<file path="config.mk">
export PLATFORM = asap7
export DESIGN_NAME = msrr_param
export DESIGN_NICKNAME = d
export VERILOG_FILES = /design/src/rtl/msrr_pkg.sv /design/src/rtl/msrr_step.sv /design/src/rtl/msrr_param.sv
export SDC_FILE = /design/constraint.sdc
export NUM_CORES = 1
export LEC_CHECK = 0
export ABC_AREA = 1
export BUFFER_PORTS_ARGS = -buffer_cell BUFx2_ASAP7_75t_R
export CAP_MARGIN = 20
export CORE_UTILIZATION = 55
export CORNER = TC
export DETAILED_ROUTE_END_ITERATION = 7
export PLACE_DENSITY_LB_ADDON = 0.05
export SLEW_MARGIN = 20
export SYNTH_ARGS = -nofsm -noshare
export SYNTH_HDL_FRONTEND = slang
export SYNTH_SLANG_ARGS = --single-unit
</file>
<file path="constraint.sdc">
# times in ps, capacitances in fF
create_clock -name clc -period 470 [get_ports clc]
set_input_delay 94 -clock clc [delete_from_list [all_inputs] [get_ports clc]]
set_output_delay 94 -clock clc [all_outputs]
set_load 1 [all_outputs]
</file>
<file path="src/rtl/msrr_pkg.sv">
// msrr_pkg: shared mode and state encodings for the multi-mode shift/rotate register
package msrr_pkg;
  localparam int MODE_W = 3;
  typedef enum logic [MODE_W-1:0] {
    M_HOLD = 3'b000,
    M_SHR  = 3'b001,
    M_SHL  = 3'b010,
    M_ROR  = 3'b011,
    M_ROL  = 3'b100,
    M_ASR  = 3'b101,
    M_LOAD = 3'b110,
    M_CLR  = 3'b111
  } mode_t;
  typedef enum logic {
    S_IDLE = 1'b0,
    S_BUSY = 1'b1
  } state_t;
endpackage

</file>
<file path="src/rtl/msrr_step.sv">
// msrr_step: combinational next-value of the register for one operation
module msrr_step
  import msrr_pkg::*;
#(
  parameter int WIDTH = 8
) (
  input  logic [WIDTH-1:0] Q,
  input  logic             sIn,
  input  logic [WIDTH-1:0] pIn,
  input  logic [2:0]       mode,
  output logic [WIDTH-1:0] nextQ
);
  always_comb begin
    nextQ = (mode == M_SHR)  ? {sIn, Q[WIDTH-1:1]} :
            (mode == M_SHL)  ? {Q[WIDTH-2:0], sIn} :
            (mode == M_ROR)  ? {Q[0], Q[WIDTH-1:1]} :
            (mode == M_ROL)  ? {Q[WIDTH-2:0], Q[WIDTH-1]} :
            (mode == M_ASR)  ? {Q[WIDTH-1], Q[WIDTH-1:1]} :
            (mode == M_LOAD) ? pIn :
            (mode == M_CLR)  ? '0 : Q;
  end
endmodule

</file>
<file path="src/rtl/msrr_param.sv">
// msrr_param: shift/rotate register with single-step and counted burst operation
module msrr_param
  import msrr_pkg::*;
#(
  parameter int WIDTH = 8,
  parameter int CNT_W = $clog2(WIDTH) + 1
) (
  input  logic             clc,
  input  logic             R,
  input  logic             sIn,
  input  logic [2:0]       mode,
  input  logic             en,
  input  logic             start,
  input  logic [CNT_W-1:0] steps,
  input  logic [WIDTH-1:0] pIn,
  output logic [WIDTH-1:0] Q,
  output logic             sOutR,
  output logic             sOutL,
  output logic             busy,
  output logic             done
);
  logic [WIDTH-1:0] q_q, q_d, next_q;
  logic [CNT_W-1:0] cnt_q, cnt_d;
  logic             done_q, done_d;
  logic [2:0]       op_mode;
  state_t           state_q, state_d;
  mode_t            mode_q, mode_d;
  // a running burst uses its latched mode; the live mode input only drives single steps
  assign op_mode = (state_q == S_BUSY) ? mode_q : mode;
  msrr_step #(.WIDTH(WIDTH)) u_step (
    .Q    (q_q),
    .sIn  (sIn),
    .pIn  (pIn),
    .mode (op_mode),
    .nextQ(next_q)
  );
  always_comb begin
    q_d     = q_q;
    state_d = state_q;
    mode_d  = mode_q;
    cnt_d   = cnt_q;
    done_d  = 1'b0;
    if (state_q == S_BUSY) begin
      q_d   = next_q;
      cnt_d = cnt_q - 1'b1;
      if (cnt_q == CNT_W'(1)) begin
        state_d = S_IDLE;
        done_d  = 1'b1;
      end
    end else if (start) begin
      if (steps != '0) begin
        mode_d  = mode_t'(mode);
        cnt_d   = steps;
        state_d = S_BUSY;
      end else begin
        done_d = 1'b1;
      end
    end else if (en) begin
      q_d = next_q;
    end
  end
  always_ff @(posedge clc or posedge R) begin
    if (R) begin
      q_q     <= '0;
      state_q <= S_IDLE;
      mode_q  <= M_HOLD;
      cnt_q   <= '0;
      done_q  <= 1'b0;
    end else begin
      q_q     <= q_d;
      state_q <= state_d;
      mode_q  <= mode_d;
      cnt_q   <= cnt_d;
      done_q  <= done_d;
    end
  end
  assign Q     = q_q;
  assign sOutR = q_q[0];
  assign sOutL = q_q[WIDTH-1];
  assign busy  = (state_q == S_BUSY);
  assign done  = done_q;
endmodule

</file>
After elaboration in Yosys (flattened, before gate mapping)
Cells that the tools add are included.
{"block": "op_classes", "reduce_logical": 7, "n_eq_ne": 9, "n_shift": 0, "n_mul": 0, "addsub": 1, "mux": 22, "bitwise": 1, "order_cmp": 0, "n_div": 0}
{"op": "8-bit two-way mux", "count": 10}
{"op": "3-bit equality test, second input constant", "count": 4}
{"op": "4-bit two-way mux", "count": 3}
{"op": "1-bit two-way mux", "count": 8}
{"op": "3-bit by 2-bit equality test with 1-bit output, second input constant", "count": 2}
{"op": "2-bit nonzero test", "count": 3}
{"op": "4-bit by 1-bit equality test with 1-bit output, second input constant", "count": 1}
{"op": "2-bit AND reduction", "count": 2}
{"op": "4-bit nonzero test", "count": 1}
{"op": "4-bit by 1-bit subtractor with 4-bit output, second input constant", "count": 1}
{"op": "3-bit by 1-bit equality test with 1-bit output, second input constant", "count": 1}
{"op": "3-bit two-way mux", "count": 1}
{"op": "3-bit AND reduction", "count": 1}
{"op": "2-bit by 1-bit inequality test with 1-bit output, second input constant", "count": 1}
{"op": "1-bit NOT", "count": 1}
{"block": "word_totals", "ram_bits": 0, "ff_bits": 17, "romBits": 0, "inputBits": 20, "memories": 0, "word_cells": 45, "latchBits": 0}

Depth between registers and ports, before layout
Gate-level depths: netlist of the first run.
{"block": "logic_depth", "ltp_word": 12, "ltp_mapped": 9}

Hierarchy
A second synthesis of the first run with hierarchy kept.
{"block": "unflattened", "hier_cells": 204, "hier_area_um2": 25.428}
{"module": "msrr_param", "n_inst": 1, "area_per_inst_um2": 13.341, "cells_each": 94}
{"module": "msrr_step", "n_inst": 1, "area_per_inst_um2": 12.087, "cells_each": 110}

Worst setup path after synthesis of the first run
Ideal clock, no wire load.
{"block": "synth_timing", "path_type": "input -> register", "from": "in mode[0]", "to": "reg q_q[0], in the netlist Q[0]", "path_buffers": 1, "path_stages": 7, "slack_ps": 202.3, "arrival_ps": 239.2, "cell_sequence": "AND2x4 NOR2x2 NAND2x2 OAI21x1 BUFx6f NOR2x1 AOI22x1"}
{"block": "synth_via", "elab_chain_len": 12, "elab_cells_between_ends": 18, "classes_between": "eq/ne (7); mux (11)"}
{"item": "from (decl)", "line": "msrr_param.sv:11", "rtl": "input logic [2:0] mode,"}
{"item": "3-bit two-way mux (*)", "line": "msrr_param.sv:29", "rtl": "assign op_mode = (state_q == S_BUSY) ? mode_q : mode;"}
{"item": "3-bit equality test", "line": "msrr_step.sv:20", "rtl": "(mode == M_CLR) ? '0 : Q;"}
{"item": "8-bit two-way mux", "line": "msrr_step.sv:20"}
{"item": "8-bit two-way mux", "line": "msrr_step.sv:19", "rtl": "(mode == M_LOAD) ? pIn :"}
{"item": "8-bit two-way mux", "line": "msrr_step.sv:18", "rtl": "(mode == M_ASR) ? {Q[WIDTH-1], Q[WIDTH-1:1]} :"}
{"item": "8-bit two-way mux", "line": "msrr_step.sv:17", "rtl": "(mode == M_ROL) ? {Q[WIDTH-2:0], Q[WIDTH-1]} :"}
{"item": "8-bit two-way mux", "line": "msrr_step.sv:16", "rtl": "(mode == M_ROR) ? {Q[0], Q[WIDTH-1:1]} :"}
{"item": "8-bit two-way mux", "line": "msrr_step.sv:15", "rtl": "(mode == M_SHL) ? {Q[WIDTH-2:0], sIn} :"}
{"item": "8-bit two-way mux (*)", "line": "msrr_step.sv:14", "rtl": "nextQ = (mode == M_SHR) ? {sIn, Q[WIDTH-1:1]} :"}
{"item": "8-bit two-way mux", "line": "msrr_param.sv:58", "rtl": "end else if (en) begin"}
{"item": "8-bit two-way mux", "line": "msrr_param.sv:50", "rtl": "end else if (start) begin"}
{"item": "8-bit two-way mux (*)", "line": "msrr_param.sv:43", "rtl": "if (state_q == S_BUSY) begin"}
{"item": "to (signal assigned)", "line": "msrr_param.sv:70", "rtl": "q_q <= q_d;"}
{"item": "to (decl)", "line": "msrr_param.sv:22", "rtl": "logic [WIDTH-1:0] q_q, q_d, next_q;"}
Mark *: on every way between the ends. The rest lies on a longest branch, timed or not. The select of a mux whose other input is x is not followed.
A chain may end at the register's enable or synchronous reset.

Final worst setup path of the first run
{"block": "layout_timing", "from": "reg state_q, in the netlist busy", "to": "reg q_q[2], in the netlist Q[2]"}
{"block": "layout_via", "elab_chain_len": 12, "elab_cells_between_ends": 21, "classes_between": "eq/ne (8); mux (11); reduce/logical (2)"}
{"item": "from (decl)", "line": "msrr_param.sv:26", "rtl": "state_t state_q, state_d;"}
{"item": "from (signal assigned)", "line": "msrr_param.sv:71", "rtl": "state_q <= state_d;"}
{"item": "3-bit two-way mux", "line": "msrr_param.sv:29"}
{"item": "3-bit equality test", "line": "msrr_step.sv:20"}
{"item": "8-bit two-way mux", "line": "msrr_step.sv:20"}
{"item": "8-bit two-way mux", "line": "msrr_step.sv:19"}
{"item": "8-bit two-way mux", "line": "msrr_step.sv:18"}
{"item": "8-bit two-way mux", "line": "msrr_step.sv:17"}
{"item": "8-bit two-way mux", "line": "msrr_step.sv:16"}
{"item": "8-bit two-way mux", "line": "msrr_step.sv:15"}
{"item": "8-bit two-way mux", "line": "msrr_step.sv:14"}
{"item": "8-bit two-way mux", "line": "msrr_param.sv:58"}
{"item": "8-bit two-way mux", "line": "msrr_param.sv:50"}
{"item": "8-bit two-way mux", "line": "msrr_param.sv:43"}
Parallel ways exist; a longest one is shown, timed or not. The select of a mux whose other input is x is not followed.

==> results of run 1 <==
==> final cells by class <==
| type | instances | area, um2 | area share [%] |
|---|---|---|---|
| timing repair buffer | 32 | 2.347 | 10.03 |
| clock buffer | 4 | 0.2916 | 1.246 |
| tap | 42 | 1.225 | 5.234 |
| tie | 17 | 0.7436 | 3.178 |
| sequential | 17 | 6.444 | 27.54 |
| multi-input combinational | 107 | 11.37 | 48.60 |
| inverter | 22 | 0.9769 | 4.174 |
==> final timing paths <==
check | start | slack (ps) | endpoint | depth (start not counted)
worst max-delay path | busy | 113 | Q[2] | 5
worst min-delay path | cnt_q[1] | 64 | cnt_q[1] | 1
worst max register to register | busy | 113 | Q[2] | 5
worst min register to register | cnt_q[1] | 64 | cnt_q[1] | 1
max in group asynchronous | R | 363 | Q[2] | 2
min in group asynchronous | R | 79 | cnt_q[1] | 2
==> power breakdown <==
group,leakage [nW],internal (mW),switching (mW)
Clock,0.273,0.00870,0.0134
Sequential,2.95,0.0743,0.0251
Combinational,11.9,0.0976,0.137
==> cell usage in the layout, fill, tap and decap left out, types with 3 or more instances in the layout <==
cell type and n:
AND2x2 8, AO21x1 11, AOI21x1 18, BUFx2 35, DFFASRHQNx1 17, INVx1 21, NAND2x1 8, NAND2x2 4
NAND3x1 3, NOR2x1 26, NOR2x2 3, OAI21x1 11, TIEHIx1 17
==> flip-flops by register name (all words and copies together) (netlist names) <==
name    cells
Q           8
busy        1
cnt_q       4
done        1
mode_q      3
==> critical path: stages (launching register included) <==
cell	delay [ps]
DFFASRHQNx1	116
NAND2x1	34
OAI21x1	37
OAI21x1	90
NOR3x1	40
AOI21x1	17
==> cell families (layout without fill, tap and decap cells) <==
| logic type | count (synthesis) | in the layout | synth area share (%) |
|---|---|---|---|
| compound gates | 45 | 45 | 25.30 |
| simple gates | 61 | 61 | 31.75 |
| other cells | 1 | 17 | 0.2226 |
| xor+xnor | 1 | 1 | 0.8160 |
| buf+inv | 27 | 58 | 9.125 |
| flops | 17 | 17 | 32.79 |
==> routing by layer <==
metal | GRT usage, % | up-vias | routed length, um
M6 | 0 | 0 | 0
M1 | - | 563 | -
M2 | 15.24 | 693 | 117
M4 | 2.937 | 16 | 34
M3 | 15.27 | 84 | 167
M5 | 2.155 | 0 | 14
M7 | 0 | - | 0
==> impl_metrics.prom, run 1 <==
# TYPE chip_impl_metric gauge
chip_impl_metric{name="grt_overflow_total",unit=""} 0
chip_impl_metric{name="synth_area",unit="um2"} 19.65
chip_impl_metric{name="drt_drc_violations_left",unit=""} 0
chip_impl_metric{name="finalSetupViolations",unit=""} 0
chip_impl_metric{name="drt_pass1_iterations",unit=""} 2
chip_impl_metric{name="vias_per_cell",unit=""} 5.627
chip_impl_metric{name="final.hold.worst_slack",unit="ps"} 63.87
chip_impl_metric{name="setup_tns_after_final_layout",unit="ps"} 0
chip_impl_metric{name="peakVddDrop",unit="uV"} 3494
chip_impl_metric{name="detail_route.iter0.violations",unit=""} 13
chip_impl_metric{name="die_area",unit="um2"} 63.63
chip_impl_metric{name="port-buffer-count",unit=""} 31
chip_impl_metric{name="synthToLayoutAreaGrowth",unit="%"} 19.06
chip_impl_info{name="synth_commonest_cells",value="NOR2x1 (26), INVx1 (21), AOI21x1 (18)"} 1
chip_impl_info{name="critical_path.startpoint_type",value="register"} 1
chip_impl_metric{name="cts-root-to-sink-buffers",unit=""} 2
chip_impl_metric{name="synth_cells",unit=""} 152
chip_impl_info{name="crit_type",value="register to register"} 1
chip_impl_metric{name="dieHeight",unit="um"} 7.977
chip_impl_metric{name="place_hpwl",unit="um"} 280.9
chip_impl_metric{name="routed_wirelength",unit="um"} 333
chip_impl_metric{name="postRouteAntennaNets",unit=""} 0
chip_impl_metric{name="core_region_area",unit="um2"} 33.68
chip_impl_metric{name="total_leakage_power",unit="nW"} 15.15
chip_impl_metric{name="dieWidth",unit="um"} 7.977
chip_impl_metric{name="finalCoreUtilization",unit="%"} 69.48
chip_impl_metric{name="detail_route.wl_per_cell",unit="um"} 1.382
chip_impl_metric{name="final-hold-violation-count",unit=""} 0
chip_impl_metric{name="final_net_count",unit=""} 220
chip_impl_info{name="crit_path_end_kind",value="register"} 1
chip_impl_metric{name="share_of_final_layout_standard_cells_stronger_than_drive_strength_1",unit="%"} 28.64
chip_impl_metric{name="max_freq",unit="MHz"} 2800
chip_impl_metric{name="layoutNonFillerInstCount",unit=""} 241
chip_impl_metric{name="worstPathMaxFanout",unit=""} 16
chip_impl_metric{name="slew_headroom",unit="%"} 51.68
chip_impl_metric{name="clock_latency",unit="ps"} 44
chip_impl_info{name="timing.hold.worst.class",value="register to register"} 1
chip_impl_metric{name="crit_required",unit="ps"} 496
chip_impl_metric{name="vias",unit=""} 1356
chip_impl_metric{name="maxCapViolCount",unit=""} 0
chip_impl_metric{name="yosysSeqAreaShare",unit="%"} 32.79
chip_impl_metric{name="final.period_utilization",unit="%"} 75.98
chip_impl_metric{name="numPlacedInstances",unit=""} 237
chip_impl_metric{name="final.fill_count",unit=""} 183
chip_impl_metric{name="io-pin-count",unit=""} 32
chip_impl_metric{name="rows",unit=""} 21
chip_impl_metric{name="power_density",unit="nW/um2"} 15200
chip_impl_metric{name="fin_skew",unit="ps"} 3.691
chip_impl_metric{name="vias_in_the_first_global_route",unit=""} 1393
chip_impl_metric{name="cts_hold_buf",unit=""} 0
chip_impl_info{name="clock_tree_from_tritoncts",value="built"} 1
chip_impl_metric{name="cts_repair_resize_count",unit=""} 0
chip_impl_metric{name="design_area",unit="um2"} 23.40
chip_impl_metric{name="synthDominantCellAreaShare",unit="%"} 32.79
chip_impl_metric{name="antenna_cells_inserted",unit=""} 0
chip_impl_info{name="netlist_top_cells_area",value="DFFASRHQNx1 (33%), NOR2x1 (12%), AOI21x1 (11%), OAI21x1 (6.5%), AO21x1 (4.9%)"} 1
chip_impl_metric{name="yosysWarningCount",unit=""} 1
chip_impl_info{name="cts.root.buffer_cell",value="BUFx2"} 1
chip_impl_metric{name="finalWeightedCongestion",unit=""} 0.4943
chip_impl_metric{name="power_total",unit="mW"} 0.3558
chip_impl_info{name="run_status",value="finished, final reports clean"} 1
chip_impl_metric{name="syn-mean-instance-area",unit="um2"} 0.1293
chip_impl_info{name="yosysTopAreaCell",value="DFFASRHQNx1"} 1
chip_impl_metric{name="fin_crit",unit="ps"} 357.1
chip_impl_metric{name="cts_max_level",unit=""} 1
chip_impl_metric{name="floorplan.initialDensity",unit="%"} 58.36
chip_impl_info{name="most_common_cell_in_the_netlist",value="NOR2x1"} 1
chip_impl_metric{name="ffs_w_async_s_r_synth",unit="%"} 100.0
chip_impl_metric{name="dp_worst_setup_slack",unit="ps"} 114.5
chip_impl_metric{name="report.final.slew_viol_count",unit=""} 0
chip_impl_metric{name="count_of_state_elements_after_synthesis",unit=""} 17
chip_impl_metric{name="grt_start_max_net_pins",unit=""} 18
chip_impl_metric{name="smallest_setup_slack_after_layout",unit="ps"} 112.9
chip_impl_metric{name="tritoncts.num_buffers",unit=""} 3
chip_impl_metric{name="clock_transition_at_the_register_clock_pins_on_the_worst_setup_and_hold_paths_after_cts",unit="ps"} 30
chip_impl_metric{name="detailed_place.area",unit="um2"} 23.11
chip_impl_metric{name="global_route_wire_length_before_repair",unit="um"} 583
chip_impl_info{name="dominantRegCellSynth",value="DFFASRHQNx1"} 1
chip_impl_info{name="rsz0062_at_grt",value="false"} 1
chip_impl_metric{name="postCtsSetupRepairBufs",unit=""} 0
chip_impl_metric{name="crit_arrival",unit="ps"} 383
chip_impl_metric{name="numClockSinks",unit=""} 17
chip_impl_metric{name="worst_slew_pin_slew",unit="ps"} 154.6
chip_impl_metric{name="post_synth_num_cell_types",unit=""} 25
chip_impl_metric{name="grt_use_total",unit="%"} 7.268
Note: power is estimated with default switching activity, not from simulation.
==> run 2, diff against run 1 <==
==> constraint.sdc (replaced) <==
# times in ps, capacitances in fF
create_clock -name clc -period 362 [get_ports clc]
set_input_delay 72.4 -clock clc [delete_from_list [all_inputs] [get_ports clc]]
set_output_delay 72.4 -clock clc [all_outputs]
set_load 1 [all_outputs]
==> run 2 against run 1 <==
Net effect:
- clock power up 29%
- highest routed layer unchanged
- cell count up 0.83%
- register-to-register slack got worse by 63 ps
- global-route usage rose by 0.26 points
- first-iteration DRC count grew 46%
- non-clock buffer count up 2
- combinational power increased by 33%
- sequential share of layout area fell by 0.20 points
- setup slack worse by 63 ps
- fmax up 15%
- critical path type unchanged
- count of clock-buffer cells in the layout is the same
==> impl_metrics.prom, run 2 (same netlist as run 1, synthesis figures left out) <==
# TYPE chip_impl_metric gauge
chip_impl_metric{name="cts_max_level",unit=""} 1
chip_impl_metric{name="hold-path-cell-count",unit=""} 3
chip_impl_metric{name="drt_pass1_iterations",unit=""} 2
chip_impl_metric{name="worstPathMaxFanout",unit=""} 12
chip_impl_metric{name="finalSetupViolations",unit=""} 0
chip_impl_metric{name="seqCellArea",unit="um2"} 6.444
chip_impl_metric{name="cts_hold_buf",unit=""} 0
chip_impl_metric{name="share_of_final_layout_standard_cells_stronger_than_drive_strength_1",unit="%"} 29.35
chip_impl_info{name="min_to",value="Q[4]"} 1
chip_impl_metric{name="peakVddDrop",unit="uV"} 4630
chip_impl_metric{name="final-hold-violation-count",unit=""} 0
chip_impl_metric{name="m4_length",unit="um"} 30
chip_impl_metric{name="finalWeightedCongestion",unit=""} 0.4863
chip_impl_metric{name="routed_wirelength",unit="um"} 344
chip_impl_info{name="clock_tree_from_tritoncts",value="built"} 1
chip_impl_metric{name="grt_use_total",unit="%"} 7.529
chip_impl_metric{name="vias",unit=""} 1400
chip_impl_metric{name="worst_slew_pin_slew",unit="ps"} 142.7
chip_impl_metric{name="dieWidth",unit="um"} 7.977
chip_impl_metric{name="wl_m3",unit="um"} 171
chip_impl_metric{name="multi_input_comb_area",unit="um2"} 11.37
chip_impl_info{name="min_from",value="pIn[4]"} 1
chip_impl_info{name="final_common_cell",value="BUFx2"} 1
chip_impl_info{name="cts.root.buffer_cell",value="BUFx2"} 1
chip_impl_metric{name="final.period_utilization",unit="%"} 86.08
chip_impl_metric{name="cts-root-to-sink-buffers",unit=""} 2
chip_impl_metric{name="synthToLayoutAreaGrowth",unit="%"} 19.95
chip_impl_metric{name="clock_latency",unit="ps"} 45
chip_impl_metric{name="antenna_cells_inserted",unit=""} 0
chip_impl_metric{name="cts_repair_resize_count",unit=""} 0
chip_impl_metric{name="fin_skew",unit="ps"} 3.935
chip_impl_metric{name="floorplan.initialDensity",unit="%"} 58.36
chip_impl_metric{name="r2r.worst_path.cells",unit=""} 8
chip_impl_metric{name="final_net_count",unit=""} 222
chip_impl_info{name="crit_path_end_kind",value="register"} 1
chip_impl_metric{name="postRouteAntennaNets",unit=""} 0
chip_impl_metric{name="dieHeight",unit="um"} 7.977
chip_impl_metric{name="tritoncts.num_buffers",unit=""} 3
chip_impl_metric{name="ff2ff_setup_slack",unit="ps"} 50
chip_impl_metric{name="place_hpwl",unit="um"} 290.9
chip_impl_metric{name="clock_transition_at_the_register_clock_pins_on_the_worst_setup_and_hold_paths_after_cts",unit="ps"} 31
chip_impl_info{name="timing.hold.worst.class",value="primary input to register"} 1
chip_impl_metric{name="fin_crit",unit="ps"} 311.6
chip_impl_metric{name="io-pin-count",unit=""} 32
chip_impl_metric{name="postCtsSetupRepairBufs",unit=""} 0
chip_impl_info{name="rsz0062_at_grt",value="false"} 1
chip_impl_metric{name="die_area",unit="um2"} 63.63
chip_impl_metric{name="crit_required",unit="ps"} 390
chip_impl_info{name="worst_r2r_startpoint",value="busy"} 1
chip_impl_metric{name="global_route_wire_length_before_repair",unit="um"} 588
chip_impl_metric{name="report.final.slew_viol_count",unit=""} 0
chip_impl_metric{name="rows",unit=""} 21
chip_impl_metric{name="crit_arrival",unit="ps"} 340
chip_impl_metric{name="vias_per_cell",unit=""} 5.761
chip_impl_metric{name="max_freq",unit="MHz"} 3209
chip_impl_info{name="run_status",value="finished, final reports clean"} 1
chip_impl_metric{name="largest_reg_flops",unit=""} 8
chip_impl_metric{name="numClockSinks",unit=""} 17
chip_impl_metric{name="grt_start_max_net_pins",unit=""} 18
chip_impl_metric{name="power_density",unit="nW/um2"} 19750
chip_impl_metric{name="final.fill_count",unit=""} 191
chip_impl_metric{name="setup_tns_after_final_layout",unit="ps"} 0
chip_impl_metric{name="detail_route.iter0.violations",unit=""} 19
chip_impl_metric{name="detail_route.wl_per_cell",unit="um"} 1.416
chip_impl_info{name="critical_path.startpoint_type",value="register"} 1
chip_impl_info{name="crit_type",value="register to register"} 1
chip_impl_metric{name="slew_headroom",unit="%"} 55.41
chip_impl_metric{name="total_leakage_power",unit="nW"} 15.42
chip_impl_metric{name="wl_m2",unit="um"} 122
chip_impl_metric{name="detailed_place.area",unit="um2"} 23.28
chip_impl_metric{name="grt_overflow_total",unit=""} 0
chip_impl_info{name="worst_r2r_endpoint",value="Q[4]"} 1
chip_impl_info{name="layout_common_cells",value="BUFx2 (35), NOR2x1 (26), INVx1 (21)"} 1
chip_impl_metric{name="port-buffer-count",unit=""} 31
chip_impl_metric{name="design_area",unit="um2"} 23.58
chip_impl_metric{name="maxCapViolCount",unit=""} 0
chip_impl_metric{name="core_region_area",unit="um2"} 33.68
chip_impl_metric{name="vias_in_the_first_global_route",unit=""} 1373
chip_impl_metric{name="drt_drc_violations_left",unit=""} 0
-- run 2: cell type report --
class                   instances  share of cell area [%]
clock buffers                   4                   1.237
inverters                      22                   4.143
multi-input cells             107                   48.24
flip-flops and latches         17                   27.33
well taps                      42                   5.195
tie cells                      17                   3.154
repair buffers                 34                   10.70
-- run 2: worst max-delay path by stage --
stage	end	from	slack [ps]	cells after the start
final	Q[4]	busy	50	8
after CTS	Q[5]	busy	50	8
after floorplan	Q[0]	busy	96	8
after global placement	Q[6]	busy	57	8
after detailed placement	Q[6]	busy	50	8
after global routing	Q[4]	busy	36	8
-- run 2: worst max-delay path, cell delays in order, from the launching register on --
cell and delay, ps:
DFFASRHQNx1 65, BUFx3 37, NOR2x1 22, NOR2x2 32, NAND2x2 21, OAI21x1 37
BUFx3 43, AND2x2 25, AOI21x1 11
-- run 2: per-layer routing --
metal	track usage (%)	up-vias	share of wire [%]
M1	-	567	-
M2	15.21	755	35
M3	15.96	59	50
M4	2.801	19	8.7
M5	2.945	0	5.5
M6	0	0	0
M7	0	-	0
-- run 2: per-stage QoR --
stage	instances	setup slack, ps	hold WS (ps)	total power [mW]	utilization [%]
floorplan	168	96.35	61.87	0.4025	-
finish	243	50.39	44.57	0.4657	70.00
global placement	239	56.86	65.20	0.4339	69.13
global route	243	35.55	42.02	0.4870	70.00
detailed placement	239	49.91	65.47	0.4398	69.13
CTS	243	50.08	43.77	0.4676	70.00
-- run 2: report_power, final --
part	switching, mW	internal [mW]	total [mW]
Clock	0.0173	0.0113	0.0286
Combinational	0.182	0.129	0.311
Sequential	0.0292	0.0965	0.126
Total	0.229	0.237	0.466
